File: config.mk
export PLATFORM = asap7
export DESIGN_NAME = pc_fetch_ctrl
export DESIGN_NICKNAME = d
export VERILOG_FILES = /design/src/rtl/pc_fetch_ctrl_pkg.sv /design/src/rtl/pc_fetch_ctrl_skid_buf.sv /design/src/rtl/pc_fetch_ctrl.sv
export SDC_FILE = /design/constraint.sdc
export NUM_CORES = 1
export LEC_CHECK = 0
export ABC_AREA = 1
export BUFFER_PORTS_ARGS = -buffer_cell BUFx4_ASAP7_75t_R
export CAP_MARGIN = 0
export CORE_MARGIN = 1.2
export CORE_UTILIZATION = 42
export CORNER = BC
export DETAILED_ROUTE_END_ITERATION = 6
export MAX_ROUTING_LAYER = M5
export PLACE_DENSITY = 0.7
export SETUP_SLACK_MARGIN = 50.0
export SYNTH_ARGS = -nofsm -noshare
export SYNTH_HDL_FRONTEND = slang
export SYNTH_SLANG_ARGS = --single-unit
export TNS_END_PERCENT = 30
File: constraint.sdc
# times in ps, capacitances in fF
create_clock -name clk -period 220 [get_ports clk]
set_input_delay 22 -clock clk [delete_from_list [all_inputs] [get_ports clk]]
set_output_delay 22 -clock clk [all_outputs]
set_load 2 [all_outputs]
File: src/rtl/pc_fetch_ctrl_pkg.sv
// Shared definitions for the IF stage: FSM states, IF/ID bundle layout and NOP encoding.
package pc_fetch_ctrl_pkg;

  typedef enum logic [1:0] {
    S_IDLE = 2'd0,
    S_REQ  = 2'd1,
    S_HOLD = 2'd2
  } fetch_state_e;

  localparam int IFID_W = 96;
  localparam logic [31:0] NOP_INSTR = 32'h0000_0000;

  // IF/ID bundle, instr in the top word so the packed vector reads {instr, pc, pc4}
  typedef struct packed {
    logic [31:0] instr;
    logic [31:0] pc;
    logic [31:0] pc4;
  } ifid_t;

  function automatic logic is_misaligned(input logic [31:0] addr);
    return addr[1:0] != 2'b00;
  endfunction

endpackage

File: src/rtl/pc_fetch_ctrl_skid_buf.sv
// One-entry IF/ID skid buffer: catches the instruction fetched in the cycle a stall appears.
module pc_fetch_ctrl_skid_buf
  import pc_fetch_ctrl_pkg::*;
(
  input  logic              clk,
  input  logic              reset,
  input  logic              load,
  input  logic              unload,
  input  logic              clear,
  input  logic [IFID_W-1:0] din,
  output logic [IFID_W-1:0] dout,
  output logic              full
);

  logic [IFID_W-1:0] data_reg;
  logic              full_reg;

  always_ff @(posedge clk) begin
    if (reset) begin
      data_reg <= '0;
      full_reg <= 1'b0;
    end else if (clear) begin
      full_reg <= 1'b0;
    end else if (load) begin
      data_reg <= din;
      full_reg <= 1'b1;
    end else if (unload) begin
      full_reg <= 1'b0;
    end
  end

  assign dout = data_reg;
  assign full = full_reg;

endmodule

File: src/rtl/pc_fetch_ctrl.sv
// IF stage: program counter, next-PC selection, imem handshake and IF/ID register.
// Optional build macro PC_ALIGN_CHECK_EN redirects misaligned targets to EXC_VECTOR.
module pc_fetch_ctrl
  import pc_fetch_ctrl_pkg::*;
#(
  parameter logic [31:0] RESET_PC   = 32'h0000_0000,
  parameter logic [31:0] EXC_VECTOR = 32'h0000_0180
) (
  input  logic        clk,
  input  logic        reset,
  output logic [31:0] o_pc,
  input  logic [31:0] i_pc_plus4,
  output logic        o_imem_req,
  input  logic        i_imem_ack,
  input  logic [31:0] i_imem_rdata,
  input  logic        i_stall,
  input  logic        i_jmp,
  input  logic [31:0] i_jmp_target,
  input  logic        i_br_taken,
  input  logic [31:0] i_br_target,
  output logic        o_if_valid,
  output logic [31:0] o_if_instr,
  output logic [31:0] o_if_pc,
  output logic [31:0] o_if_pc4,
  output logic        o_flush,
  output logic        o_misalign
);

  fetch_state_e state_reg, state_next;
  logic [31:0]  pc_reg, pc_next;
  logic [31:0]  redir_pc_reg, redir_pc_next;
  logic         drop_reg, drop_next;
  ifid_t        ifid_reg, ifid_next;
  logic         if_valid_reg, if_valid_next;
  logic         flush_reg, flush_next;
  logic         misalign_reg, misalign_next;

  logic              skid_load, skid_unload, skid_clear, skid_full;
  logic [IFID_W-1:0] skid_dout;
  ifid_t             fetched;

  logic        redirect;
  logic [31:0] raw_tgt;
  logic [31:0] eff_tgt;
  logic        tgt_misaligned;

  assign fetched  = {i_imem_rdata, pc_reg, i_pc_plus4};
  assign redirect = i_br_taken | i_jmp;
  assign raw_tgt  = i_br_taken ? i_br_target : i_jmp_target;

`ifdef PC_ALIGN_CHECK_EN
  assign tgt_misaligned = is_misaligned(raw_tgt);
`else
  assign tgt_misaligned = 1'b0;
`endif

  assign eff_tgt = tgt_misaligned ? EXC_VECTOR : raw_tgt;

  pc_fetch_ctrl_skid_buf u_skid (
    .clk    (clk),
    .reset  (reset),
    .load   (skid_load),
    .unload (skid_unload),
    .clear  (skid_clear),
    .din    (fetched),
    .dout   (skid_dout),
    .full   (skid_full)
  );

  always_ff @(posedge clk) begin
    if (reset) begin
      state_reg    <= S_IDLE;
      pc_reg       <= RESET_PC;
      redir_pc_reg <= RESET_PC;
      drop_reg     <= 1'b0;
      ifid_reg     <= {NOP_INSTR, 32'h0, 32'h0};
      if_valid_reg <= 1'b0;
      flush_reg    <= 1'b0;
      misalign_reg <= 1'b0;
    end else begin
      state_reg    <= state_next;
      pc_reg       <= pc_next;
      redir_pc_reg <= redir_pc_next;
      drop_reg     <= drop_next;
      ifid_reg     <= ifid_next;
      if_valid_reg <= if_valid_next;
      flush_reg    <= flush_next;
      misalign_reg <= misalign_next;
    end
  end

  always_comb begin
    state_next    = state_reg;
    pc_next       = pc_reg;
    redir_pc_next = redir_pc_reg;
    drop_next     = drop_reg;
    ifid_next     = ifid_reg;
    if_valid_next = if_valid_reg;
    flush_next    = 1'b0;
    misalign_next = 1'b0;
    skid_load     = 1'b0;
    skid_unload   = 1'b0;
    skid_clear    = 1'b0;

    if (redirect) begin
      flush_next    = 1'b1;
      misalign_next = tgt_misaligned;
      if_valid_next = 1'b0;
      skid_clear    = 1'b1;
      if (state_reg == S_REQ && !i_imem_ack) begin
        // imem address must stay put until ack; remember where to go afterwards
        drop_next     = 1'b1;
        redir_pc_next = eff_tgt;
      end else begin
        drop_next  = 1'b0;
        pc_next    = eff_tgt;
        state_next = S_REQ;
      end
    end else begin
      case (state_reg)
        S_IDLE: state_next = S_REQ;
        S_REQ: begin
          if (i_imem_ack) begin
            if (drop_reg) begin
              pc_next   = redir_pc_reg;
              drop_next = 1'b0;
              if (!i_stall) if_valid_next = 1'b0;
            end else if (!if_valid_reg || !i_stall) begin
              ifid_next     = fetched;
              if_valid_next = 1'b1;
              pc_next       = i_pc_plus4;
            end else begin
              skid_load  = 1'b1;
              pc_next    = i_pc_plus4;
              state_next = S_HOLD;
            end
          end else if (!i_stall) begin
            if_valid_next = 1'b0;
          end
        end
        S_HOLD: begin
          if (!i_stall) begin
            ifid_next     = skid_dout;
            if_valid_next = skid_full;
            skid_unload   = 1'b1;
            state_next    = S_REQ;
          end
        end
        default: state_next = S_IDLE;
      endcase
    end
  end

  assign o_pc       = pc_reg;
  assign o_imem_req = (state_reg == S_REQ);
  assign o_if_valid = if_valid_reg;
  assign o_if_instr = ifid_reg.instr;
  assign o_if_pc    = ifid_reg.pc;
  assign o_if_pc4   = ifid_reg.pc4;
  assign o_flush    = flush_reg;
  assign o_misalign = misalign_reg;

endmodule

==> metrics.md, run 1 <==
| Metric | Value |
|---|---|
| Min Tclk post-route | `214.0 ps` |
| Synth warn | `1` |
| Post-layout util | `56.29%` |
| First-pass GRT wire length | `8531 um` |
| Worst EP required | `between 200 and 300 ps` |
| Largest net degree at the start of global routing | `71` |
| Die boundary width | `25.84 um` |
| Clock Sinks | `262` |
| # H-tree levels | `1` |
| Root buffer cell | `BUFx8` |
| Setup TNS | `0 ps` |
| M3 Use GR | `a little over 20%` |
| DR WL/cell | `2.237 um` |
| Logic pwr share | `24.6%` |
| Clock latency on the worst-skew pair | `68 ps` |
| Row cnt | `between 80 and 90` |
| M2 Resource Use GR | `23.14%` |
| Antenna Cells | `0` |
| PD cells | `14460 nW/um^2` |
| CP max stage delay | `52 ps` |
| Net count after synthesis | `2044` |
| CP Cell Sequence | `INVx3 -> NOR2x2 -> NOR2x2 -> NOR2x2 -> BUFx10 -> NAND3x1 -> AOI21x1` |
| Synth Instances | `~1900` |
| Critical path peak fanout | `23` |
| Critical path class | `flip-flop to flip-flop` |
| Vias in the first global route | `15796` |
| GRT M4 Usage | `2.345%` |
| Synth cell types | `21` |
| Initial Util | `42.50%` |
| Total Wirelength | `5878 um` |
| Mapped Area | `230.7 sq um` |
| Area grow syn2layout | `32.45%` |
| Final net count | `2581` |
| Total congestion overflow | `0` |
| Max FFs per register | `96` |
| Worst-margin pin slew | `175.5 ps` |
| Post-synth ARST share | `0%` |
| Cell taking the most area after synthesis | `DFFHQNx1` |
| Max Clock Skew | `6.530 ps` |
| RSZ-0062 raised after global routing | `true` |
| Synth Register Bits | `262` |
| Internal Power | `3130 uW` |
| Final setup fails | `0` |
| # DRC | `0` |
| Die H | `25.84 um` |
| FF-to-FF Start | `state_reg[1]` |
| Top Usage Layer GRT | `M2` |
| Die area | `~670 sq um` |
| Status | `finished clean` |
| Startpoint types | `flip-flop` |
| Switching Share | `29.16%` |
| Crit path from | `state_reg[1]` |
| GRT Overall Usage | `12.74%` |
| Place WS | `9.577 ps` |
| Seq pwr share | `42.9%` |
| Slew Limit Fails | `0` |
| Tot Pwr | `around 4400 uW` |
| Arrival time worst endpoint | `between 200 and 300 ps` |
| Final worst slack | `5.967 ps` |
| Worst Path Buf+Inv | `2` |
| Filler Cells Inserted | `~2600` |
| Antenna viol nets, final | `0` |
| Pleak | `0.2166 uW` |
| Share of cells above drive strength 1 | `37.74%` |
| Post-synthesis sequential area ratio | `33.11%` |
| Crit path max-delay family | `simple AND/OR/NAND/NOR gates` |
| PortBufs | `264` |
| Post-DP HPWL | `3847 um` |
| Via/cell ratio | `6.693` |
| Psw | `1288 uW` |
| Crit path max-delay cell type | `DFFHQNx2` |
| Most used cell, CP | `NOR2x2` |
| CTS Buf Count | `16` |
| Clock Path Buffers | `3` |
| Clock transition at the registers of the reported paths | `approximately 15 ps` |
| Initial DRC Count | `200` |
| Core area | `542.9 sq um` |
| Peak VDD IR | `0.006943 V` |
| MaxCap Viol Count | `0` |
| GP Congestion | `approximately 0.60` |
| Most common flop cell mapped by yosys | `DFFHQNx1` |
| Vias | `between 15000 and 20000` |
| F_max | `between 4 and 5 GHz` |
| Slew headroom | `45.17%` |
| Crit end category | `flip-flop` |
| Clk pwr share | `32.5%` |
| Top-level I/O count | `about 270` |
| Synth Area per Inst | `between 0.1 and 0.15 sq um` |
| Hold Crit Class | `primary input to flip-flop` |
| CTS tree | `done` |
| Post-synth top area share | `33.11%` |
| Hold Fails Final Rpt | `0` |
| Synth area leaders | `DFFHQNx1, OAI21x1, NAND2x1` |
| Final Cycle Share | `97.29%` |
| Hold Path Origin | `i_pc_plus4[8]` |
| Initial DRT Pass Iterations | `4` |
-- power groups by stage --
stage | registers, uW | logic [uW] | clock network [uW]
6_report | 1900 | 1090 | 1440
5_1_grt | 1900 | 1130 | 1500
4_1_cts | 1900 | 1040 | 1450
3_5_place_dp | 1960 | 912 | 0
3_3_place_gp | 1950 | 908 | 0
2_1_floorplan | 1950 | 661 | 0
-- per-stage QoR --
step / cell area, sq um / hold WS [ps] / cells
2_1_floorplan: 235.0 / 24.77 / 1910
3_3_place_gp: 262.7 / 43.15 / 2268
3_5_place_dp: 262.7 / 43.52 / 2268
4_1_cts: 291.2 / 0.07398 / 2564
5_1_grt: 305.6 / 0.1664 / 2628
6_report: 305.6 / 1.904 / 2628
-- cell families (layout without fill, tap and decap cells) --
kind of cell | Yosys count | count (layout) | synth area share, %
buffers and inverters | 385 | 931 | 9.314
flip-flops | 262 | 262 | 33.11
other | 1 | 1 | 0.01896
AND/OR/NAND/NOR | 800 | 800 | 33.42
AO/OA/AOI/OAI | 462 | 462 | 24.14
-- worst reg2reg max path, delay by kind of cell (launching register included) --
family                 cells  stage delay [ps]
buffers and inverters      2               41
and+or+nand+nor            4              106
AOI/OAI and AO/OA          1                9
DFF                        1               52
-- final cells by class --
class	count	area, sq um	share of cell area, %
tie	1	0.04374	0.01431
inverter	238	10.59	3.463
clock buffer	21	5.832	1.908
timing repair buffer	666	70.19	22.97
clock inverter	6	0.4666	0.1527
sequential	262	76.44	25.01
multi-input combinational	1262	137.1	44.84
tap	172	5.016	1.641
-- cell usage after synthesis, types with 2 or more instances --
| library cell | instances |
|---|---|
| BUFx2 | 129 |
| AOI211x1 | 33 |
| AOI21x1 | 132 |
| INVx1 | 235 |
| NAND3x1 | 96 |
| OA21x2 | 2 |
| AND2x2 | 192 |
| DFFHQNx1 | 262 |
| NAND2x1 | 304 |
| AO21x1 | 3 |
| BUFx3 | 16 |
| OAI21x1 | 291 |
| NOR2x1 | 206 |
| INVx2 | 2 |
-- cell usage in the layout (no fill, tap or decap), types with 14 or more instances in the layout --
master	netlist	routed
NAND2x1	304	294
OAI21x1	291	291
BUFx4	1	267
BUFx2	129	259
DFFHQNx1	262	259
INVx1	235	231
NOR2x1	206	199
AND2x2	192	161
AOI21x1	132	132
NAND3x1	96	86
BUFx6f	0	46
BUFx3	16	45
AOI211x1	33	33
AND2x4	0	31
BUFx16f	0	27
BUFx12f	0	14
-- final timing paths --
| kind | endpoint | depth (start not counted) | slack [ps] |
|---|---|---|---|
| setup reg to reg | o_if_instr[14] | 7 | 6 |
| hold reg to reg | o_if_pc4[3] | 3 | 43 |
| hold / removal | u_skid.dout[8] | 5 | 2 |
| setup / recovery | o_if_instr[14] | 7 | 6 |
-- layer usage --
metal  wire [um]  vias to the layer above  share of wire [%]
M7             0                        -                  0
M6             0                        0                  0
M4           466                      153                7.9
M5           154                        0                2.6
M1             -                     7009                  -
M2          2399                     9581                 41
M3          2857                      846                 49
-- timing repair --
item,4_1_cts,5_1_grt
cloned,2,26
resized for setup,35,86
hold buffers,251,8
endpoints found under the hold margin,186,8
pin swaps,9,31
setup endpoints to repair,292,292
setup buffers,16,30
Power figures use the tool's default switching activity.
==> run 2, diff against run 1 <==
--- a/config.mk
+++ b/config.mk
@@ -14,6 +14,7 @@
 export DETAILED_ROUTE_END_ITERATION = 6
 export MAX_ROUTING_LAYER = M5
 export PLACE_DENSITY = 0.7
+export RECOVER_POWER = 100
 export SETUP_SLACK_MARGIN = 50.0
 export SYNTH_ARGS = -nofsm -noshare
 export SYNTH_HDL_FRONTEND = slang
==> run 2 against run 1 <==
  * Sequential share of layout area increased by 0.20 points
  * Power barely moved
  * Combinational power about the same
  * Worst hold slack got worse by 0.25 ps
  * Clock power hardly changed
  * Cell count is the same
  * First-iteration DRC count is 4.5% lower
  * Fmax is 0.94% lower
  * Setup slack got worse by 2.0 ps
  * Core utilization decreased by 0.46 points
  * Sequential power about the same
  * Critical path depth unchanged
  * Largest cell class unchanged
  * Largest power group unchanged
  * Highest routed layer unchanged
==> metrics.md, run 2 (synthesized netlist as in run 1, its figures left out) <==
| Metric | Value |
|---|---|
| Status | `finished clean` |
| Worst-margin pin slew | `175.3 ps (-0.1999 ps)` |
| Post-layout util | `55.83% (-0.46 points)` |
| Worst R2R Path Depth | `7 (unchanged)` |
| CTS Buf Count | `16 (unchanged)` |
| Die area | `667.7 sq um (unchanged)` |
| Final setup fails | `0 (unchanged)` |
| Clock latency on the worst-skew pair | `68 ps (about the same)` |
| M4 Wirelength | `471 um (+1.1%)` |
| Antenna Cells | `0 (unchanged)` |
| Final Cycle Share | `98.21% (+0.92 points)` |
| Worst R2R End | `o_if_instr[14]` |
| RSZ-0062 raised after global routing | `true` |
| Max FFs per register | `96 (unchanged)` |
| Total Wirelength | `5876 um (about the same)` |
| Root buffer cell | `BUFx8` |
| Clock Path Buffers | `3 (unchanged)` |
| Pleak | `0.2101 uW (-3.0%)` |
| Hold path depth | `5 (unchanged)` |
| WL M2 | `2389 um (-0.42%)` |
| Initial DRC Count | `191 (-4.5%)` |
| CTS tree | `done` |
| Min Tclk post-route | `216.1 ps (+2.031 ps)` |
| Critical path class | `flip-flop to flip-flop` |
| Area grow syn2layout | `31.36%` |
| Worst EP required | `280 ps (about the same)` |
| PortBufs | `264 (unchanged)` |
| # H-tree levels | `1 (unchanged)` |
| Clock transition at the registers of the reported paths | `17 ps (about the same)` |
| Top-level I/O count | `266 (unchanged)` |
| Vias in the first global route | `15796 (unchanged)` |
| # DRC | `0 (unchanged)` |
| F_max | `4.628 GHz (-0.94%)` |
| Hold Crit Class | `primary input to flip-flop` |
| Die boundary width | `25.84 um (unchanged)` |
| Most common cell after layout, fill and taps aside | `NAND2x1` |
| Startpoint types | `flip-flop` |
| Hold Path Origin | `i_stall` |
| GRT Overall Usage | `12.74% (unchanged)` |
| Row cnt | `86 (unchanged)` |
| Initial Util | `42.50% (unchanged)` |
| Peak VDD IR | `0.007032 V (+1.3%)` |
| DR WL/cell | `2.236 um (about the same)` |
| Share of cells above drive strength 1 | `37.62% (-0.12 points)` |
| Filler Cells Inserted | `2637 (+0.69%)` |
| Final net count | `2581 (unchanged)` |
| Core area | `542.9 sq um (unchanged)` |
| Slew Limit Fails | `0 (unchanged)` |
| Clock Sinks | `262 (unchanged)` |
| First-pass GRT wire length | `8531 um (unchanged)` |
| Hold Path Sink | `u_skid.full` |
| Critical path peak fanout | `23 (unchanged)` |
| Vias | `17487 (-0.58%)` |
| Total congestion overflow | `0 (unchanged)` |
| Via/cell ratio | `6.654 (-0.58%)` |
| GP Congestion | `0.5997 (unchanged)` |
| Die H | `25.84 um (unchanged)` |
| Initial DRT Pass Iterations | `4 (unchanged)` |
| Arrival time worst endpoint | `276 ps (+2 ps)` |
| Setup TNS | `0 ps (unchanged)` |
| Most frequent cells in the layout | `NAND2x1, OAI21x1, BUFx2, BUFx4, DFFHQNx1` |
| Largest net degree at the start of global routing | `71 (unchanged)` |
| FF-to-FF Start | `state_reg[1]` |
| Hold Fails Final Rpt | `0 (unchanged)` |
| Crit end category | `flip-flop` |
| Setup slack, reg-to-reg | `4 ps (-2 ps)` |
| Post-DP HPWL | `3847 um (unchanged)` |
| Slew headroom | `45.23% (+0.063 points)` |
| M3 wire length | `2860 um (+0.11%)` |
| Antenna viol nets, final | `0 (unchanged)` |
| Max Clock Skew | `6.868 ps (+0.3380 ps)` |
| PD cells | `14570 nW/um^2 (+0.76%)` |
| MaxCap Viol Count | `0 (unchanged)` |
run 2: worst max-delay path: stages, from the launching register on:
cell and delay [ps]:
DFFHQNx1 54, BUFx6f 19, NOR2x2 18, NOR2x2 13, NOR2x2 19, BUFx10 26
NAND3x1 27, AOI21x1 9
run 2: per-stage QoR:
| stage | hold slack, ps | cells | cell area (sq um) | setup WS, ps | total power [uW] |
|---|---|---|---|---|---|
| after floorplan | 24.77 | 1910 | 235.0 | 32.30 | 2615 |
| after global placement | 43.15 | 2268 | 262.7 | 1.907 | 2863 |
| after detailed placement | 43.52 | 2268 | 262.7 | 9.577 | 2867 |
| after CTS | 0.07398 | 2564 | 291.2 | 26.08 | 4389 |
| after global routing | 0.1664 | 2628 | 303.1 | 4.915 | 4522 |
| final | 1.656 | 2628 | 303.1 | 3.936 | 4415 |
run 2: how the worst max path moves through the flow:
stage            startpoint              to
2_1_floorplan  state_reg[1]   o_if_instr[0]
3_3_place_gp   state_reg[0]    o_if_pc4[17]
3_5_place_dp     i_br_taken         o_pc[6]
4_1_cts        state_reg[1]      o_if_pc[8]
5_1_grt        state_reg[1]  o_if_instr[18]
6_report       state_reg[1]  o_if_instr[14]
run 2: layout make-up:
type / count / area (sq um) / share of cell area [%]
multi-input cells: 1262 / 136.5 / 45.02
flip-flops and latches: 262 / 76.43 / 25.22
repair buffers: 666 / 68.28 / 22.53
inverters: 238 / 10.57 / 3.487
clock buffers: 21 / 5.832 / 1.924
well taps: 172 / 5.016 / 1.655
clock inverters: 6 / 0.4666 / 0.1539
tie cells: 1 / 0.04374 / 0.01443
run 2: timing repair:
| action | CTS | global route |
|---|---|---|
| hold endpoints to repair | 186 | 8 |
| gates resized for setup | 35 | 86 |
| setup endpoints to repair | 292 | 292 |
| cloned | 2 | 26 |
| setup buffers | 16 | 30 |
| pin swaps | 9 | 31 |
| hold buffers | 251 | 8 |
run 2: per-layer routing:
metal  global-route usage [%]  up-vias  part of all wire, %
M7                          -        -                    0
M6                          -        0                    0
M5                      1.614        0                  2.6
M4                      2.345      152                  8.0
M3                      20.30      878                   49
M2                      23.14     9448                   41
M1                          -     7009                    -
run 2: power by group:
group          internal (uW)  leakage [uW]  switching, uW
Combinational            495         0.161            589
Clock                    759       0.00612            676
Sequential              1870        0.0430           22.9
